This design was run with modified .lib files in place of the original ASAP7 PDK's. Gate delays, capacitances and power were changed (see the excerpt below), so these are not the results of the original ASAP7. The PDK's .lef, .gds and wire RC files are unchanged.

File: src/rtl/seq_mult_param.sv
// seq_mult_param: shift-add sequential multiplier with an integrated controller.
// It computes a WIDTH x WIDTH product (2*WIDTH bits), unsigned or two's-complement
// signed, and retires one multiplier bit per clock. Signed operands are converted
// to magnitudes on entry, and the sign is reapplied in the FIX state.
module seq_mult_param #(
  parameter int WIDTH     = 8,
  parameter int SIGNED_EN = 1
) (
  input  logic               clk,
  input  logic               rst_n,
  input  logic               start,
  input  logic               signed_mode,
  input  logic [WIDTH-1:0]   multiplicand,
  input  logic [WIDTH-1:0]   multiplier,
  output logic               busy,
  output logic               done,
  output logic [2*WIDTH-1:0] product
);

  localparam int PW = 2 * WIDTH;
  localparam int AW = 2 * WIDTH + 1;
  localparam int CW = (WIDTH > 1) ? $clog2(WIDTH) : 1;

  typedef enum logic [1:0] {
    ST_IDLE = 2'd0,
    ST_RUN  = 2'd1,
    ST_FIX  = 2'd2
  } state_t;

  state_t          r_state;
  state_t          w_state_nxt;

  logic [AW-1:0]    r_acc;
  logic [WIDTH-1:0] r_mcand;
  logic [WIDTH-1:0] r_mplier;
  logic [CW-1:0]    r_cnt;
  logic             r_neg;
  logic             r_busy;
  logic             r_done;
  logic [PW-1:0]    r_product;

  logic [WIDTH-1:0] w_a_mag;
  logic [WIDTH-1:0] w_b_mag;
  logic             w_neg_in;
  logic             w_last_iter;
  logic [WIDTH:0]   w_add_hi;
  logic [AW-1:0]    w_acc_nxt;
  logic [PW-1:0]    w_prod_fix;

  // Operand conditioning. The most-negative value negates to 2^(WIDTH-1), which
  // still fits in WIDTH unsigned bits, so no overflow handling is needed.
  generate
    if (SIGNED_EN != 0) begin : g_signed
      logic w_a_negative;
      logic w_b_negative;
      assign w_a_negative = signed_mode & multiplicand[WIDTH-1];
      assign w_b_negative = signed_mode & multiplier[WIDTH-1];
      assign w_a_mag  = w_a_negative ? (~multiplicand + {{(WIDTH-1){1'b0}}, 1'b1}) : multiplicand;
      assign w_b_mag  = w_b_negative ? (~multiplier + {{(WIDTH-1){1'b0}}, 1'b1}) : multiplier;
      assign w_neg_in = w_a_negative ^ w_b_negative;
    end else begin : g_unsigned
      logic w_unused_signed_mode;
      assign w_unused_signed_mode = signed_mode;
      assign w_a_mag  = multiplicand;
      assign w_b_mag  = multiplier;
      assign w_neg_in = 1'b0;
    end
  endgenerate

  // The upper WIDTH+1 accumulator bits absorb the multiplicand, then everything shifts right.
  // The accumulator MSB is always 0 here because of the previous shift, so the sum fits in WIDTH+1 bits.
  assign w_add_hi    = r_mplier[0] ? (r_acc[AW-1:WIDTH] + {1'b0, r_mcand}) : r_acc[AW-1:WIDTH];
  assign w_acc_nxt   = {1'b0, w_add_hi, r_acc[WIDTH-1:1]};
  assign w_prod_fix  = r_neg ? (~r_acc[PW-1:0] + {{(PW-1){1'b0}}, 1'b1}) : r_acc[PW-1:0];
  assign w_last_iter = (r_cnt == CW'(WIDTH - 1));

  // FSM state register.
  always_ff @(posedge clk or negedge rst_n) begin
    if (!rst_n) begin
      r_state <= ST_IDLE;
    end else begin
      r_state <= w_state_nxt;
    end
  end

  // FSM next-state logic: IDLE -> RUN on start, RUN for WIDTH cycles, FIX for one cycle.
  always_comb begin
    w_state_nxt = r_state;
    case (r_state)
      ST_IDLE: begin
        if (start) begin
          w_state_nxt = ST_RUN;
        end else begin
          w_state_nxt = ST_IDLE;
        end
      end
      ST_RUN: begin
        if (w_last_iter) begin
          w_state_nxt = ST_FIX;
        end else begin
          w_state_nxt = ST_RUN;
        end
      end
      ST_FIX:  w_state_nxt = ST_IDLE;
      default: w_state_nxt = ST_IDLE;
    endcase
  end

  // Datapath and registered outputs: latch operands, iterate, then publish the signed-corrected product.
  always_ff @(posedge clk or negedge rst_n) begin
    if (!rst_n) begin
      r_acc     <= {AW{1'b0}};
      r_mcand   <= {WIDTH{1'b0}};
      r_mplier  <= {WIDTH{1'b0}};
      r_cnt     <= {CW{1'b0}};
      r_neg     <= 1'b0;
      r_busy    <= 1'b0;
      r_done    <= 1'b0;
      r_product <= {PW{1'b0}};
    end else begin
      r_done <= 1'b0;
      case (r_state)
        ST_IDLE: begin
          if (start) begin
            r_mcand  <= w_a_mag;
            r_mplier <= w_b_mag;
            r_neg    <= w_neg_in;
            r_acc    <= {AW{1'b0}};
            r_cnt    <= {CW{1'b0}};
            r_busy   <= 1'b1;
          end
        end
        ST_RUN: begin
          r_acc    <= w_acc_nxt;
          r_mplier <= {1'b0, r_mplier[WIDTH-1:1]};
          r_cnt    <= r_cnt + CW'(1);
        end
        ST_FIX: begin
          r_product <= w_prod_fix;
          r_done    <= 1'b1;
          r_busy    <= 1'b0;
        end
        default: begin
          r_busy <= 1'b0;
        end
      endcase
    end
  end

  assign busy    = r_busy;
  assign done    = r_done;
  assign product = r_product;

endmodule

File: config.mk
export PLATFORM = asap7
export DESIGN_NAME = seq_mult_param
export DESIGN_NICKNAME = d
export VERILOG_FILES = /design/src/rtl/seq_mult_param.sv
export SDC_FILE = /design/constraint.sdc
export NUM_CORES = 1
export LEC_CHECK = 0
export ABC_AREA = 1
export BC_NLDM_LIB_FILES = /design/modified/asap7sc7p5t_AO_RVT_FF_nldm_211120.lib /design/modified/asap7sc7p5t_INVBUF_RVT_FF_nldm_220122.lib /design/modified/asap7sc7p5t_OA_RVT_FF_nldm_211120.lib /design/modified/asap7sc7p5t_SIMPLE_RVT_FF_nldm_211120.lib /design/modified/asap7sc7p5t_SEQ_RVT_FF_nldm_220123.lib
export BUFFER_PORTS_ARGS = -buffer_cell BUFx2_ASAP7_75t_R
export CORE_ASPECT_RATIO = 1.5
export CORE_MARGIN = 1
export CORE_UTILIZATION = 29
export CORNER = BC
export CTS_CLUSTER_SIZE = 40
export DETAILED_ROUTE_END_ITERATION = 10
export GPL_TIMING_DRIVEN = 0
export PLACE_DENSITY = 0.57
export SLEW_MARGIN = 30
export SYNTH_ARGS = -nofsm -noshare
export SYNTH_HDL_FRONTEND = slang
export SYNTH_SLANG_ARGS = --single-unit
File: constraint.sdc
# times in ps, capacitances in fF
create_clock -name clk -period 236 [get_ports clk]
set_input_delay 23.6 -clock clk [delete_from_list [all_inputs] [get_ports clk]]
set_output_delay 23.6 -clock clk [all_outputs]
set_load 0.5 [all_outputs]
File: asap7_excerpts/config.mk
# Some lines of asap7/config.mk
# The design's config.mk overrides what is set with ?=.
export DONT_USE_CELLS          = *x1p*_ASAP7* *xp*_ASAP7*
export DONT_USE_CELLS          += SDF* ICG*
export MIN_ROUTING_LAYER       ?= M2
export MIN_CLK_ROUTING_LAYER   ?= M4
export MAX_ROUTING_LAYER       ?= M7
File: asap7_excerpts/tech.lef
# Some lines of asap7/lef/asap7_tech_1x_201209.lef
LAYER M2
  TYPE ROUTING ;
  DIRECTION HORIZONTAL ;
  WIDTH 0.018 ;
  PITCH 0.045 0.036 ;
END M2
LAYER M3
  TYPE ROUTING ;
  DIRECTION VERTICAL ;
  PITCH 0.036 ;
  WIDTH 0.018 ;
END M3
LAYER M4
  TYPE ROUTING ;
  DIRECTION HORIZONTAL ;
  PITCH 0.048 ;
  WIDTH 0.024 ;
END M4
LAYER M5
  TYPE ROUTING ;
  DIRECTION VERTICAL ;
  PITCH 0.048 ;
  WIDTH 0.024 ;
END M5
LAYER M6
  TYPE ROUTING ;
  DIRECTION HORIZONTAL ;
  PITCH 0.064 ;
  WIDTH 0.032 ;
END M6
LAYER M7
  TYPE ROUTING ;
  DIRECTION VERTICAL ;
  PITCH 0.064 ;
  WIDTH 0.032 ;
  TYPE ROUTING ;
  DIRECTION VERTICAL ;
END M7
# Some lines of asap7/lef/asap7sc7p5t_28_R_1x_220121a.lef
SITE asap7sc7p5t
  CLASS CORE ;
  SIZE 0.054 BY 0.270 ;
END asap7sc7p5t
File: asap7_excerpts/setRC.tcl
# Some lines of asap7/setRC.tcl
# kohm/um and fF/um, for estimates until the routed wires are extracted.
set_layer_rc -layer M2 -resistance 4.62311E-02 -capacitance 1.84542E-01
set_layer_rc -layer M3 -resistance 3.63251E-02 -capacitance 1.53955E-01
set_layer_rc -layer M4 -resistance 2.03083E-02 -capacitance 1.89434E-01
set_layer_rc -layer M5 -resistance 1.93005E-02 -capacitance 1.71593E-01
set_layer_rc -layer M6 -resistance 1.18619E-02 -capacitance 1.76146E-01
set_layer_rc -layer M7 -resistance 1.25311E-02 -capacitance 1.47030E-01
set_wire_rc -signal -resistance 3.23151E-02 -capacitance 1.73323E-01
set_wire_rc -clock -resistance 5.13971E-02 -capacitance 1.44549E-01
File: asap7_excerpts/modified/cells.lib
/* modified .lib (not the original values) */
/* An excerpt, not the whole library; the values are the modified ones that the flow read. It holds,
   for a selection of cell families, the type with the most instances after synthesis of the first
   run. It also covers part of the worst setup path after synthesis of the first run. Delay tables
   are given for some arcs of that path, cut to the rows and columns near its slews and loads. Of an
   arc's conditions, only those that set its delay on the path are kept. Further tables are
   examples, with their first few index points only. All files have the units and conditions of the
   first. Everything else is left out. */
/* /design/modified/asap7sc7p5t_AO_RVT_FF_nldm_211120.lib (modified) */
library (asap7sc7p5t_AO_RVT_FF_nldm_211120) {
  delay_model : table_lookup;
  capacitive_load_unit (1,ff);
  leakage_power_unit : "1pW";
  time_unit : "1ps";
  voltage_unit : "1V";
  nom_voltage : 0.77;
  lu_table_template (delay_template_7x7_x1) {
    variable_1 : input_net_transition;
    variable_2 : total_output_net_capacitance;
  }
  power_lut_template (power_template_7x7_x1) {
    variable_1 : input_transition_time;
    variable_2 : total_output_net_capacitance;
  }
  cell (AO21x1_ASAP7_75t_R) {
    area : 0.08748;
    leakage_power () {
      value : 71.3531;
    }
    pin (Y) {
      direction : output;
      function : "(A1 * A2) + (B)";
      internal_power () {
        related_pin : "B";
        when : "(!A1 * !A2)";
        rise_power (power_template_7x7_x1) {
          index_1 ("5, 10");
          index_2 ("0.72, 1.44, 2.88");
          values ( \
            "0.102142, 0.106947, 0.111114", \
            "0.0972372, 0.101191, 0.105504" \
          );
        }
      }
    }
    pin (A1) {
      direction : input;
      capacitance : 0.688209;
    }
    pin (A2) {
      direction : input;
      capacitance : 0.703932;
    }
    pin (B) {
      direction : input;
      capacitance : 0.704254;
    }
  }
  cell (AOI21x1_ASAP7_75t_R) {
    area : 0.11664;
    pin (Y) {
      direction : output;
      function : "(!A1 * !B) + (!A2 * !B)";
      timing () {
        related_pin : "A2";
        timing_sense : negative_unate;
        timing_type : combinational;
        cell_fall (delay_template_7x7_x1) {
          index_1 ("5, 10, 20");
          index_2 ("0.72, 1.44, 2.88");
          values ( \
            "4.77417, 5.95488, 8.25803", \
            "5.47401, 6.72491, 9.04771", \
            "6.52303, 7.93705, 10.5132" \
          );
        }
      }
    }
    pin (A1) {
      direction : input;
      capacitance : 1.37617;
    }
    pin (A2) {
      direction : input;
      capacitance : 1.20964;
    }
    pin (B) {
      direction : input;
      capacitance : 1.3782;
    }
  }
}
/* /design/modified/asap7sc7p5t_INVBUF_RVT_FF_nldm_220122.lib (modified) */
library (asap7sc7p5t_INVBUF_RVT_FF_nldm_211120) {
  lu_table_template (delay_template_7x7_x1) {
    variable_1 : input_net_transition;
    variable_2 : total_output_net_capacitance;
  }
  cell (BUFx3_ASAP7_75t_R) {
    area : 0.08748;
    leakage_power () {
      value : 106.981;
    }
    pin (Y) {
      direction : output;
      function : "A";
    }
    pin (A) {
      direction : input;
      capacitance : 0.804475;
    }
  }
  cell (BUFx6f_ASAP7_75t_R) {
    area : 0.1458;
    pin (Y) {
      direction : output;
      function : "A";
      timing () {
        related_pin : "A";
        timing_sense : positive_unate;
        timing_type : combinational;
        cell_rise (delay_template_7x7_x1) {
          index_1 ("5, 10, 20");
          index_2 ("2.88, 5.76, 11.52, 23.04");
          values ( \
            "13.1919, 15.1964, 18.6626, 25.029", \
            "15.0511, 17.0455, 20.4816, 26.8454", \
            "18.0427, 20.0601, 23.5111, 29.9135" \
          );
        }
      }
    }
    pin (A) {
      direction : input;
      capacitance : 1.54647;
    }
  }
  cell (INVx1_ASAP7_75t_R) {
    area : 0.04374;
    leakage_power () {
      value : 36.5301;
    }
    pin (Y) {
      direction : output;
      function : "!A";
      timing () {
        related_pin : "A";
        timing_sense : negative_unate;
        timing_type : combinational;
        cell_fall (delay_template_7x7_x1) {
          index_1 ("5, 10, 20");
          index_2 ("1.44, 2.88, 5.76");
          values ( \
            "5.16682, 7.88077, 13.2834", \
            "6.42874, 9.20946, 14.5594", \
            "8.22976, 11.6307, 17.2119" \
          );
        }
      }
    }
    pin (A) {
      direction : input;
      capacitance : 0.881994;
    }
  }
}
/* /design/modified/asap7sc7p5t_OA_RVT_FF_nldm_211120.lib (modified) */
library (asap7sc7p5t_OA_RVT_FF_nldm_211120) {
  lu_table_template (delay_template_7x7_x1) {
    variable_1 : input_net_transition;
    variable_2 : total_output_net_capacitance;
  }
  cell (OAI21x1_ASAP7_75t_R) {
    area : 0.11664;
    leakage_power () {
      value : 66.8495;
    }
    pin (Y) {
      direction : output;
      function : "(!A1 * !A2) + (!B)";
      timing () {
        related_pin : "A2";
        timing_sense : negative_unate;
        timing_type : combinational;
        cell_rise (delay_template_7x7_x1) {
          index_1 ("10, 20");
          index_2 ("0.72, 1.44");
          values ( \
            "7.74131, 9.41732", \
            "9.34762, 11.2621" \
          );
        }
      }
    }
    pin (A1) {
      direction : input;
      capacitance : 1.59858;
    }
    pin (A2) {
      direction : input;
      capacitance : 1.39181;
    }
    pin (B) {
      direction : input;
      capacitance : 1.77877;
    }
  }
}
/* /design/modified/asap7sc7p5t_SIMPLE_RVT_FF_nldm_211120.lib (modified) */
library (asap7sc7p5t_SIMPLE_RVT_FF_nldm_250407) {
  lu_table_template (delay_template_7x7) {
    variable_1 : input_net_transition;
    variable_2 : total_output_net_capacitance;
  }
  power_lut_template (power_template_7x7) {
    variable_1 : input_transition_time;
    variable_2 : total_output_net_capacitance;
  }
  cell (AND3x1_ASAP7_75t_R) {
    area : 0.08748;
    cell_leakage_power : 73.5098;
    leakage_power () {
      value : 73.5098;
    }
    pin (Y) {
      direction : output;
      function : "(A * B * C)";
      timing () {
        related_pin : "A";
        timing_sense : positive_unate;
        timing_type : combinational;
        cell_rise (delay_template_7x7) {
          index_1 ("5, 10");
          index_2 ("0.72, 1.44");
          values ( \
            "18.5999, 21.6229", \
            "20.0827, 23.0889" \
          );
        }
      }
    }
    pin (A) {
      direction : input;
      capacitance : 0.829719;
    }
    pin (B) {
      direction : input;
      capacitance : 0.777808;
    }
    pin (C) {
      direction : input;
      capacitance : 0.81968;
    }
  }
  cell (FAx1_ASAP7_75t_R) {
    area : 0.20412;
    cell_leakage_power : 155.61;
    leakage_power () {
      value : 155.61;
    }
    pin (CON) {
      direction : output;
      function : "(!A * !B) + (!A * !CI) + (!B * !CI)";
      timing () {
        related_pin : "CI";
        timing_sense : negative_unate;
        timing_type : combinational;
        when : "(A * !B)";
        cell_fall (delay_template_7x7) {
          index_1 ("5, 10, 20");
          index_2 ("0.72, 1.44, 2.88");
          values ( \
            "9.34082, 11.925, 16.982", \
            "10.5728, 13.1771, 18.258", \
            "13.0434, 15.73, 20.8247" \
          );
        }
      }
    }
    pin (SN) {
      direction : output;
      function : "(A * B * !CI) + (A * !B * CI) + (!A * B * CI) + (!A * !B * !CI)";
    }
    pin (A) {
      direction : input;
      capacitance : 2.86059;
    }
    pin (B) {
      direction : input;
      capacitance : 3.13877;
    }
    pin (CI) {
      direction : input;
      capacitance : 2.31181;
    }
  }
  cell (NAND2x1_ASAP7_75t_R) {
    area : 0.08748;
    cell_leakage_power : 64.9903;
    leakage_power () {
      value : 64.9903;
    }
    pin (Y) {
      direction : output;
      function : "(!A) + (!B)";
      timing () {
        related_pin : "A";
        timing_sense : negative_unate;
        timing_type : combinational;
        cell_rise (delay_template_7x7) {
          index_1 ("20, 40");
          index_2 ("1.44, 2.88, 5.76");
          values ( \
            "13.5156, 17.2629, 24.3357", \
            "18.0068, 22.8893, 30.8108" \
          );
        }
      }
    }
    pin (A) {
      direction : input;
      capacitance : 1.40267;
    }
    pin (B) {
      direction : input;
      capacitance : 1.40471;
    }
  }
  cell (NOR2x1_ASAP7_75t_R) {
    area : 0.08748;
    cell_leakage_power : 35.7809;
    leakage_power () {
      value : 35.7809;
    }
    pin (Y) {
      direction : output;
      function : "(!A * !B)";
      timing () {
        related_pin : "B";
        timing_sense : negative_unate;
        timing_type : combinational;
        cell_fall (delay_template_7x7) {
          index_1 ("5, 10, 20");
          index_2 ("1.44, 2.88");
          values ( \
            "8.34678, 12.1671", \
            "9.97955, 13.8371", \
            "12.5692, 17.1713" \
          );
        }
      }
      internal_power () {
        related_pin : "B";
        rise_power (power_template_7x7) {
          index_1 ("5, 10, 20");
          index_2 ("0.72, 1.44");
          values ( \
            "0.477877, 0.488921", \
            "0.465598, 0.474757", \
            "0.463429, 0.468076" \
          );
        }
      }
    }
    pin (A) {
      direction : input;
      capacitance : 1.39448;
    }
    pin (B) {
      direction : input;
      capacitance : 1.41336;
    }
  }
  cell (OR2x2_ASAP7_75t_R) {
    area : 0.08748;
    cell_leakage_power : 147.383;
    leakage_power () {
      value : 147.383;
    }
    pin (Y) {
      direction : output;
      function : "(A) + (B)";
      timing () {
        related_pin : "A";
        timing_sense : positive_unate;
        timing_type : combinational;
        cell_rise (delay_template_7x7) {
          index_1 ("5, 10");
          index_2 ("1.44, 2.88, 5.76");
          values ( \
            "17.569, 20.466, 25.5731", \
            "19.4886, 22.3781, 27.4947" \
          );
        }
      }
    }
    pin (A) {
      direction : input;
      capacitance : 0.539672;
    }
    pin (B) {
      direction : input;
      capacitance : 0.537719;
    }
  }
  cell (TIEHIx1_ASAP7_75t_R) {
    area : 0.04374;
    cell_leakage_power : 0.67458;
    leakage_power () {
      value : 0.67458;
    }
    pin (H) {
      direction : output;
      function : "1";
    }
  }
  cell (XOR2x2_ASAP7_75t_R) {
    area : 0.16038;
    cell_leakage_power : 141.948;
    leakage_power () {
      value : 141.948;
    }
    pin (Y) {
      direction : output;
      function : "(A * !B) + (!A * B)";
      timing () {
        related_pin : "A";
        timing_sense : non_unate;
        timing_type : combinational;
        cell_rise (delay_template_7x7) {
          index_1 ("5, 10, 20");
          index_2 ("1.44, 2.88, 5.76");
          values ( \
            "17.6032, 19.5733, 22.927", \
            "18.7214, 20.6946, 24.0476", \
            "20.666, 22.6409, 25.9961" \
          );
        }
      }
    }
    pin (A) {
      direction : input;
      capacitance : 1.30453;
    }
    pin (B) {
      direction : input;
      capacitance : 1.41708;
    }
  }
}
/* /design/modified/asap7sc7p5t_SEQ_RVT_FF_nldm_220123.lib (modified) */
library (asap7sc7p5t_SEQ_RVT_FF_nldm_220123) {
  lu_table_template (delay_template_7x7) {
    variable_1 : input_net_transition;
    variable_2 : total_output_net_capacitance;
  }
  power_lut_template (passive_power_template_7x1) {
    variable_1 : input_transition_time;
  }
  cell (DFFASRHQNx1_ASAP7_75t_R) {
    area : 0.37908;
    leakage_power () {
      value : 165.884;
    }
    pin (QN) {
      direction : output;
      function : "IQN";
      timing () {
        related_pin : "CLK";
        timing_sense : non_unate;
        timing_type : rising_edge;
        cell_rise (delay_template_7x7) {
          index_1 ("5, 10");
          index_2 ("1.44, 2.88");
          values ( \
            "33.1902, 37.9704", \
            "34.4408, 39.2234" \
          );
        }
      }
    }
    pin (CLK) {
      direction : input;
      capacitance : 0.603782;
      internal_power () {
        when : "(!D * !RESETN * !SETN * !QN)";
        rise_power (passive_power_template_7x1) {
          index_1 ("5, 10, 20");
          values ( \
            "0.24753, 0.243948, 0.240479" \
          );
        }
      }
    }
    pin (D) {
      direction : input;
      capacitance : 0.748115;
    }
    pin (RESETN) {
      direction : input;
      capacitance : 0.963491;
    }
    pin (SETN) {
      direction : input;
      capacitance : 1.39735;
    }
    ff (IQN,IQNN) {
      clear : "!SETN";
      clocked_on : "CLK";
      next_state : "!D";
      preset : "!RESETN";
    }
  }
}
The following results are with the modified .lib, not the original.
* Word level (Yosys, flattened, before mapping)
Cells that the tools add are included.
** Word-level totals
- Input port bits :: 20
- Output and inout port bits :: 18
- Register bits :: 57
** Operators by class
- Bitwise operators :: 7
- Equality and inequality tests :: 4
- Add/subtract/negate cells :: 5
- Reduce and logical (&&, ||, !) cells :: 5
- Muxes and demuxes :: 16
** Operator list (number)
- $pmux 17 s2 :: 1
- $mux 8 :: 3
- $mux 17 :: 1
- $add 16x1->16 const B :: 1
- $add 8x1->8 const B :: 2
- $mux 16 :: 1
- $not 16->16 :: 1
- $not 8->8 :: 2
- $pmux 8 s2 :: 1
- $add 9x8->9 :: 1
- $mux 9 :: 1
- $pmux 3 s2 :: 1
- $reduce_and 2->1 :: 3
- $pmux 2 s2 :: 1
- $add 3x1->3 const B :: 1
- $eq 3x3->1 const B :: 1
- $mux 1 :: 3
- $mux 3 :: 1
- $and 1x1->1 :: 2
- $eq 2x1->1 const B :: 1
- $eq 2x2->1 const B :: 1
- $logic_not 2->1 :: 1
- $mux 2 :: 1
- $ne 2x2->1 const B :: 1
- other kinds (4) :: 4

* Longest topological paths before layout
Gate-level depths: netlist of the first run.
- Depth in word-level cells :: 5
- Gate-level depth with buffers :: 11
- Depth with buffers taken out :: 10

* Worst setup path after synthesis of the first run
Ideal clock, no wire load.
- Kind :: register to register
- From :: reg r_acc[8]
- To :: reg r_acc[13]
- Data required time :: 223.7 ps
- Clock period less this slack :: 174.5 ps
- Library setup time :: 12.3 ps
- Cell stages (with the launch flop) :: 12
- Slack :: 61.5 ps
- Arrival :: 162.3 ps
- Cell sequence :: DFFASRHQNx1 -> BUFx6f -> NOR2x1 -> INVx1 -> FAx1 -> NAND2x1 -> AOI21x1 -> AOI21x1 -> INVx1 -> NAND2x1 -> AOI21x1 -> OAI21x1
** On the way
- Cells in the longest elaborated chain, start to end :: 3
** Ends and longest elaborated chain
- from (decl) :: RTL line 33 : logic [AW-1:0] r_acc;
- from (signal assigned) :: RTL line 112 : r_acc <= {AW{1'b0}};
- from (signal assigned) :: RTL line 128 : r_acc <= {AW{1'b0}};
- from (signal assigned) :: RTL line 134 : r_acc <= w_acc_nxt;
- $add 9x8->9 :: RTL line 72 : assign w_add_hi = r_mplier[0] ? (r_acc[AW-1:WIDTH] + {1'b0, r_mcand}) : r_acc[AW-1:WIDTH];
- $mux 9 :: RTL line 72
- $pmux 17 s2 :: RTL line 122 : case (r_state)
No other way between the ends.
A chain may end at the register's enable or synchronous reset.

* Final worst setup path of the first run
- From :: reg r_state[1]
- To :: reg r_mplier[7]
** On the way
- Cells in the longest elaborated chain, start to end :: 3
- Elaborated cells on any way between the ends :: 6
** Ends and longest elaborated chain
- from (decl) :: RTL line 30 : state_t r_state;
- from (signal assigned) :: RTL line 82 : r_state <= w_state_nxt;
- $eq 2x1->1 / $logic_not 2->1 (equally long branches) :: RTL line 122
- $reduce_bool 2->1 (no source line) / $ne 2x2->1 (equally long branches)
- $reduce_and 2->1 (no source line)
- to (signal assigned) :: RTL line 114 : r_mplier <= {WIDTH{1'b0}};
- to (signal assigned) :: RTL line 126 : r_mplier <= w_b_mag;
- to (signal assigned) :: RTL line 135 : r_mplier <= {1'b0, r_mplier[WIDTH-1:1]};
- to (decl) :: RTL line 35 : logic [WIDTH-1:0] r_mplier;
Parallel ways exist; a longest one is shown, timed or not.

* The excerpt's cells in the synthesized netlist of the first run
** Cells by type
- INVx1 :: number 65, area 2.843 um^2
- DFFASRHQNx1 :: number 56, area 21.228 um^2
- AO21x1 :: number 55, area 4.811 um^2
- NOR2x1 :: number 52, area 4.549 um^2
- NAND2x1 :: number 27, area 2.362 um^2
- XOR2x2 :: number 18, area 2.887 um^2
- AOI21x1 :: number 18, area 2.100 um^2
- OAI21x1 :: number 10, area 1.166 um^2
- BUFx3 :: number 5, area 0.437 um^2
- BUFx6f :: number 4, area 0.583 um^2
- AND3x1 :: number 3, area 0.262 um^2
- OR2x2 :: number 2, area 0.175 um^2
- FAx1 :: number 1, area 0.204 um^2
- TIEHIx1 :: number 1, area 0.044 um^2
- other types (24) :: number 79, area 9.871 um^2
- all cells :: number 396, area 53.523 um^2

* Cell delays on the worst setup path before layout of the first run
Ideal clock, no wire load.
** Launch
- Kind :: register to register
- Clock arrival at the launching flip-flop :: 0.0 ps
** Arcs
- DFFASRHQNx1 :: arc CLK -> QN, edge in and out rise -> rise, input slew 0.0 ps, load capacitance 1.55 fF, cell delay 32.3 ps
- BUFx6f :: arc A -> Y, edge in and out rise -> rise, input slew 15.7 ps, load capacitance 9.46 fF, cell delay 21.0 ps
- NOR2x1 :: arc B -> Y, edge in and out rise -> fall, input slew 15.3 ps, load capacitance 1.59 fF, cell delay 11.8 ps
- INVx1 :: arc A -> Y, edge in and out fall -> rise, input slew 19.3 ps, load capacitance 2.31 fF, cell delay 11.4 ps
- FAx1 :: arc CI -> CON, edge in and out rise -> fall, input slew 14.8 ps, load capacitance 1.90 fF, cell delay 16.0 ps
- NAND2x1 :: arc A -> Y, edge in and out fall -> rise, input slew 27.1 ps, load capacitance 1.91 fF, cell delay 16.5 ps
- AOI21x1 :: arc A2 -> Y, edge in and out rise -> fall, input slew 19.1 ps, load capacitance 2.51 fF, cell delay 9.7 ps
- AOI21x1 :: arc A2 -> Y, edge in and out fall -> rise, input slew 14.0 ps, load capacitance 2.28 fF, cell delay 10.9 ps
- INVx1 :: arc A -> Y, edge in and out rise -> fall, input slew 15.3 ps, load capacitance 2.08 fF, cell delay 8.8 ps
- NAND2x1 :: arc B -> Y, edge in and out fall -> rise, input slew 11.1 ps, load capacitance 1.21 fF, cell delay 8.8 ps
- AOI21x1 :: arc A2 -> Y, edge in and out rise -> fall, input slew 11.7 ps, load capacitance 1.39 fF, cell delay 6.8 ps
- OAI21x1 :: arc A2 -> Y, edge in and out fall -> rise, input slew 13.3 ps, load capacitance 0.75 fF, cell delay 8.3 ps
** At the end point
- Arrival :: 162.3 ps
- Data required time :: 223.7 ps
- Slack :: 61.5 ps

The following results are with the modified .lib, not the original.
==> results.md, run 1 <==
Placement:
- Summed over all nets, the half-perimeter wirelength after detailed placement is about 750 um.
- At the end of routability-driven placement, the weighted congestion stood at roughly 0.49.
- The number of buffer cells added on primary ports is 36.

Detailed routing:
- The DRC violation count after routing is 0.
- The wire length per cell after detailed routing is 1.48 um.
- Once detail routing completed, the nets flagged for antenna violations numbered 0.
- The first detailed-routing pass ran for 3 iterations.
- The initial DRC count is 38.
- The total wirelength of the detailed-routed design is approximately 940 um.
- The wire length on M3 is between 500 and 600 um.
- The M4 wirelength from detailed routing is about 47 um.
- The routed length on M2 is around 320 um.
- The total number of vias is ~3500.
- The via count normalized by instance count is 5.46.

Synth:
- The proportion of synthesized chip area in sequential cells is a little under 40%.
- Of all flip-flops after synthesis, the portion carrying an async set or reset was 100%.
- The combined area of all synthesized cells is approximately 54 sq um.
- The most frequent cell after synthesis is INVx1.
- The cell count after synthesis came out at ~400.
- Synthesis inferred 56 register bits.
- DFFASRHQNx1 takes more of the synthesized area than any other cell.
- Ranked by total cell area, the synthesized netlist is headed by DFFASRHQNx1, AO21x1, NOR2x1.
- In the synthesized netlist the dominant register cell turns out to be DFFASRHQNx1.
- The area fraction of the dominant cell type after synthesis is ~40%.
- The average cell area after synthesis is 0.135 sq um.
- The number of warnings issued by yosys is 1.
- In this run, distinct cell masters in the synthesized netlist total 38.
- By count the netlist is led by INVx1, DFFASRHQNx1, AO21x1, NOR2x1, NAND2x1.

Timing:
- The peak clock frequency supported by timing is about 5200 MHz.
- In the finished design, the share of the clock period the worst path needs comes to 81.7%.
- For the pin with the worst max-slew slack, the measured transition is 179 ps.
- The worst path needs 193 ps of the cycle, external delays included.
- The worst hold margin is 2.49 ps.
- Adding up every negative setup slack in the final design gives 0 ps.
- The hold violation count in the final report is 0.
- The number of slew-limit violations in the final report is 0.
- Across the routed clock network, the largest skew measured is approximately 4.5 ps.
- Setup repair after global routing left no endpoint under its margin.
- The worst slew slack as a fraction of its limit is about 44%.
- Setup violations remaining at the end of the flow were counted as 0.

Power and ir drop:
- IR analysis of the VDD net gives a maximum drop of approximately 9 mV.
- The areal power density over the cells is roughly 33000 nW/um^2.
- Summed over all cells, the static leakage comes to ~0.027 uW.

Status:
- The flow ran to the end, and the final reports show no timing, DRC or antenna violations.

Global route:
- Entering global routing, the biggest net connects 57 pins.
- The global-route wire length before repair is 1.61 mm.
- The remaining global-route overflow is 0.
- The via count of the first global-routing pass was around 3600.
- Global routing used 5.02% of the available tracks.

Worst setup path:
- The kind of start point of the critical path is a flop.
- Walking the worst path, the cells encountered are INVx2 > NOR2x2 > AO21x2 > BUFx12f > INVx4 > BUFx4f > AO32x1 > BUFx2.
- The critical path start-end classification is flop to flop.
- The peak per-stage delay on the critical path is 47 ps.
- STA classifies the critical path endpoint as a flop.
- The slowest cell on the critical path is DFFASRHQNx1.
- At the worst endpoint, the arrival time is roughly 240 ps.
- Along the worst path, the maximum fanout reaches 10.
- STA puts the critical path data required time at 285 ps.

Die:
- The effective utilization at floorplan is 29.5%.
- The placement row count is 61.
- The y dimension of the die is ~19 um.
- In this run the standard cell core region covers roughly 180 sq um.
- The width of the die is approximately 13 um.
- For this design the top-level I/O count stands at 38.
- The die covers 244 sq um.

Worst hold path:
- In this run the worst hold path is classified as primary input to asynchronous set/reset pin.

Clock tree:
- The H-tree depth is 2.
- Clock-pin slew was measured on the worst setup and hold paths at approximately 30 ps.
- The tree is rooted in a BUFx4.
- Post-CTS repair changed the size of 0 cells.
- The buffer levels on the longest clock path is 2.
- The CTS tree is built.
- Post-CTS timing repair inserted 0 buffers for setup.
- The clock reaches the later pin of the worst-skew pair after roughly 57 ps.
- The count of hold-fix buffers inserted at cts is 17.
- The number of buffers created by CTS is 5.
- The number of clock sinks is between 50 and 60.

Layout:
- The final antenna diode count is 0.
- Relative to the synthesized area, the layout overhead comes to 19.8%.
- The ratio of cells with drive above 1 in the final layout is 26.8%.
- The count of nets after finishing is roughly 530.

Flow run:
- The number of maximum-capacitance constraint violations is 0.
## worst max-delay path: cells and delay by family (launching register included)
kind                   cells  cell delay (ps)
flip-flops                 1               47
AND/OR/NAND/NOR            1               21
buffers and inverters      5               75
AO/OA/AOI/OAI              2               37
## per-layer routing
| layer | up-vias | GRT usage (%) | share of wire (%) |
|---|---|---|---|
| M7 | - | 0 | 0 |
| M6 | 0 | 0 | 0 |
| M5 | 0 | 1.73 | 3.4 |
| M4 | 22 | 1.13 | 5.0 |
| M3 | 88 | 11.7 | 57 |
| M2 | 1924 | 9.54 | 34 |
| M1 | 1428 | - | - |
## layout by cell type, fill, tap and decap left out, types with 3 or more instances in the layout
master,n
XNOR2x2,7
BUFx2,58
AOI21x1,18
AND3x1,3
OAI22x1,6
BUFx3,6
BUFx4,5
NOR2x1,52
OA21x2,8
INVx2,4
NOR2x2,5
BUFx4f,3
DFFASRHQNx1,56
AO22x1,4
BUFx6f,4
OAI21x1,10
AO32x1,13
XOR2x2,18
AO21x2,3
XOR2x1,3
INVx1,65
NAND2x1,27
TIEHIx1,56
NAND2x2,3
INVx3,3
AO21x1,55
## power by group
group	switching, uW	leakage (uW)	internal, uW	total, uW
registers	170	0.00547	412	582
logic	864	0.0212	498	1360
clock network	141	0.000494	36.4	177
## through the flow
stage | utilization (%) | cells | setup slack (ps) | power [uW] | instance area (sq um)
2_1_floorplan | - | 451 | 61.5 | 1790 | 55.9
3_3_place_gp | 34.2 | 609 | 53.7 | 1940 | 62.1
3_5_place_dp | 34.2 | 609 | 51.9 | 1960 | 62.1
4_1_cts | 35.3 | 634 | 45.2 | 2140 | 64.1
5_1_grt | 35.3 | 634 | 39.9 | 2220 | 64.1
6_report | 35.3 | 634 | 43.2 | 2120 | 64.1
## registers in the layout (all words and copies together), names as in the netlist
register  cells
r_cnt         3
busy          1
r_acc        16
r_neg         1
product      16
r_state       2
r_mplier      8
r_mcand       8
done          1
## final timing paths
path                                    startpoint                       to  slack (ps)  cells past startpoint
max                           r_state[1]$_DFF_PN0_  r_mplier[7]$_DFFE_PN0P_          43                      8
min                                          rst_n   r_mcand[7]$_DFFE_PN0P_           2                      1
max reg2reg                   r_state[1]$_DFF_PN0_  r_mplier[7]$_DFFE_PN0P_          43                      8
max in group asynchronous                    rst_n     r_acc[0]$_DFFE_PN0P_         196                      1
min reg2reg                r_mplier[4]$_DFFE_PN0P_  r_mplier[4]$_DFFE_PN0P_          34                      1
min in group clk                     multiplier[1]  r_mplier[1]$_DFFE_PN0P_           3                      4
## cell type report
| type | count | area (sq um) |
|---|---|---|
| Clock inverter | 2 | 0.175 |
| Timing Repair Buffer | 53 | 3.88 |
| Sequential cell | 56 | 21.2 |
| Fill cell | 962 | 117 |
| Buffer | 19 | 2.11 |
| Inverter | 72 | 3.31 |
| Multi-Input combinational cell | 248 | 26.8 |
| Tap cell | 122 | 3.56 |
| Tie cell | 56 | 2.45 |
| Clock buffer | 6 | 0.583 |
## logic make-up (layout without fill, tap and decap cells)
kind of cell	count (synthesis)	count (layout)	synth area share (%)
other cells	1	56	0.0817
xor+xnor	28	28	8.47
simple gates	100	100	18.0
fa+ha+maj	1	1	0.381
buf+inv	91	152	10.1
flops	56	56	39.7
compound gates	119	119	23.2
(Power assumes the default switching activity.)
==> inputs of run 2 (changes only) <==
clock period = 184 ps   (was 236 ps; I/O delays follow)
The following results are with the modified .lib, not the original.
==> run 2 against run 1 <==
Compared with the run above:
- sequential share of layout area down 0.63 points
- highest routed layer unchanged
- flip-flop and latch count stayed put
- the run now ends with hold timing unresolved
- non-clock buffer count rose by 15
==> results.md, run 2 (synthesis gave the netlist of run 1 again) <==
Placement:
- The number of buffer cells added on primary ports is 36.
- The congestion estimate from routability-driven global placement came to about 0.49.
- Once placement completed, the tool counted placed cells totaling approximately 600.
- The half-perimeter wire length after placement is 749 um.

Global route:
- Across every metal layer, demand over resource in global routing totals between 5 and 6%.
- Global routing finished with a remaining overflow of 0.
- In the global route stage, M2 resource usage came out at under 10%.
- Entering global routing, the biggest net connects between 50 and 60 pins.
- In the global route stage, M3 resource usage came out at 11.9%.
- The global-route wire length before repair is approximately 1.6 mm.
- The via count of the first global-routing pass is ~3600.
- The global-route layer with the greatest usage is M3.
- Global routing used approximately 1.1% of the available M4 tracks.

Detailed routing:
- For this block, the via count after detailed routing is about 3500.
- The first detailed-routing pass ran for 3 iterations.
- After detailed routing, the average wire length per cell comes to roughly 1.5 um.
- The first routing iteration left 56 violations.
- In the routed design, unresolved DRC markers number 0.
- The routed design has 954 um of wire.
- The via count normalized by instance count is about 5.4.
- The count of nets left with antenna violations once routing finished came out at 0.

Layout:
- The most common library cell in the layout ignoring fill and taps is INVx1.
- The area growth from synthesis to layout is 22.1%.
- In the final layout, the share of cells above drive strength 1 is just under 30%.
- The core occupancy in the finished layout is between 30 and 40%.
- The post-route non-filler standard cell count is between 600 and 700.
- The final layout contains between 500 and 600 nets.
- In the layout the commonest cells are INVx1, BUFx2, DFFASRHQNx1, TIEHIx1, AO21x1.
- The final antenna diode count is 0.

Status:
- The final reports fail on hold timing.
- The run finished, with violations left.

Die:
- During I/O placement, the number of pins put on the boundary was 38.
- The effective utilization at floorplan is 29.5%.
- The area of the core region is about 180 sq um.
- The placement row count is 61.
- The die is between 10 and 15 um wide.
- The y dimension of the die is between 15 and 20 um.
- The die outline area is between 200 and 250 sq um.

Worst setup path:
- Of all nets on the critical path, the largest fanout is 10.
- The kind of end point of the critical path is a flop.
- The data arrival time of the critical path is 225 ps.
- The kind of start point of the critical path is a flop.
- The setup check on the worst reg-to-reg path leaves a slack of 4 ps.
- The critical path ends at r_acc[13]$_DFFE_PN0P_.
- The length in cells of the worst reg-to-reg path is 8.
- The critical register-to-register path endpoint is r_acc[13]$_DFFE_PN0P_.
- The launch point of the worst path is r_state[1]$_DFF_PN0_.
- The launch instance of the worst register-to-register path is r_state[1]$_DFF_PN0_.
- The critical path start-end classification is flop to flop.
- Data on the critical path is required at its endpoint by 228 ps.

Timing:
- The number of slew-limit violations in the final report is 0.
- Based on the critical path, the design can be clocked at up to 5550 MHz.
- Setup repair after global routing could not meet its margin everywhere.
- The worst hold margin is -9.94 ps.
- In the finished design, the share of the clock period the worst path needs comes to about 98%.
- Setup violations remaining at the end of the flow were counted as 0.
- The post-route minimum period is around 180 ps.
- The hold violation count in the final report is 11.
- The worst clock skew on the final layout is approximately 4.3 ps.
- The worst slew slack as a fraction of its limit is 35.2%.
- The pin slew with the least headroom to its limit is ~210 ps.

Power and ir drop:
- The total net switching power is 1520 uW.
- The areal power density over the cells is 42100 nW/um^2.
- Net switching is 55.1% of the power.
- Of the total power, registers draw roughly a quarter.
- The clock network accounts for under 10% of the total power.
- The static power due to leakage is 0.0281 uW.
- The fraction of power consumed by combinational cells is 65.1%.
- The internal power of the cells totals 1240 uW.
- Across the VDD grid, the largest voltage drop is between 10 and 15 mV.

Worst hold path:
- The tightest min-delay check is of the primary input to asynchronous set/reset pin type.

Clock tree:
- The clock latency of the later-clocked register in the worst-skew pair is roughly 57 ps.
- The clock passes through at most 2 buffers.
- TritonCTS built the clock tree.
- Clock-pin slew was measured on the worst setup and hold paths at ~31 ps.
- In this run the clock root is driven by a BUFx4.
- The number of clock sinks is 56.
- Buffers inserted during clock tree synthesis total 5.
- The clock tree synthesis step divided the H-tree into 2 levels.

Flow run:
- The number of maximum-capacitance constraint violations is 0.
-- run 2: cell type report --
type                            count  area (sq um)
Buffer                             19          2.13
Multi-Input combinational cell    248          26.8
Inverter                           72          3.31
Timing Repair Buffer               68          5.12
Clock inverter                      2         0.175
Fill cell                         963           116
Clock buffer                        6         0.583
Tie cell                           56          2.45
Sequential cell                    56          21.2
Tap cell                          122          3.56
-- run 2: critical path, stage by stage, from the launching register on --
cell         delay, ps
DFFASRHQNx1         45
INVx2                9
NOR2x2              17
AO21x2              20
BUFx12f             19
INVx4               10
BUFx4f              22
NAND2x1             11
OAI21x1              6
-- run 2: worst min path at each step --
stage,startpoint,slack (ps),end,cells after the start
after CTS,multiplier[0],0.5,r_mplier[0]$_DFFE_PN0P_,4
after global routing,multiplier[3],0.5,r_mplier[3]$_DFFE_PN0P_,5
after global placement,r_mplier[4]$_DFFE_PN0P_,33,r_mplier[4]$_DFFE_PN0P_,1
final,rst_n,-10,r_acc[14]$_DFFE_PN0P_,1
after floorplan,rst_n,5,busy$_DFFE_PN0P_,0
after detailed placement,r_mplier[1]$_DFFE_PN0P_,34,r_mplier[1]$_DFFE_PN0P_,1
-- run 2: power by group through the flow --
stage	Sequential, uW	Combinational (uW)	Clock (uW)
global placement	758	1740	0
detailed placement	760	1750	0
finish	734	1790	227
global route	749	1900	240
CTS	745	1780	232
floorplan	743	1550	0
-- run 2: repair_timing --
| action | 4_1_cts | 5_1_grt |
|---|---|---|
| hold buffers | 22 | 0 |
| setup buffers | 3 | 7 |
| resized for setup | 0 | 1 |
| pin swaps | 1 | 2 |
| endpoints found under the setup margin | 5 | 20 |
| cloned | 0 | 0 |
| endpoints found under the hold margin | 15 | 0 |
-- run 2: through the flow --
| step | area [sq um] | hold slack (ps) | total power [uW] | setup WS (ps) | TNS [ps] |
|---|---|---|---|---|---|
| 6_report | 65.4 | -9.94 | 2750 | 3.90 | 0 |
| 5_1_grt | 65.4 | 0.537 | 2890 | -0.221 | -0.221 |
| 4_1_cts | 64.7 | 0.528 | 2750 | 0.220 | 0 |
| 3_5_place_dp | 62.1 | 33.7 | 2510 | -0.133 | -0.133 |
| 3_3_place_gp | 62.1 | 32.8 | 2490 | 1.70 | 0 |
| 2_1_floorplan | 55.9 | 4.54 | 2300 | 9.46 | 0 |
-- run 2: routing by layer --
metal	up-vias	wire length [um]	share of wire, %
M7	-	0	0
M6	0	0	0
M5	0	29	3.0
M4	24	47	4.9
M3	82	552	58
M2	1945	324	34
M1	1458	-	-
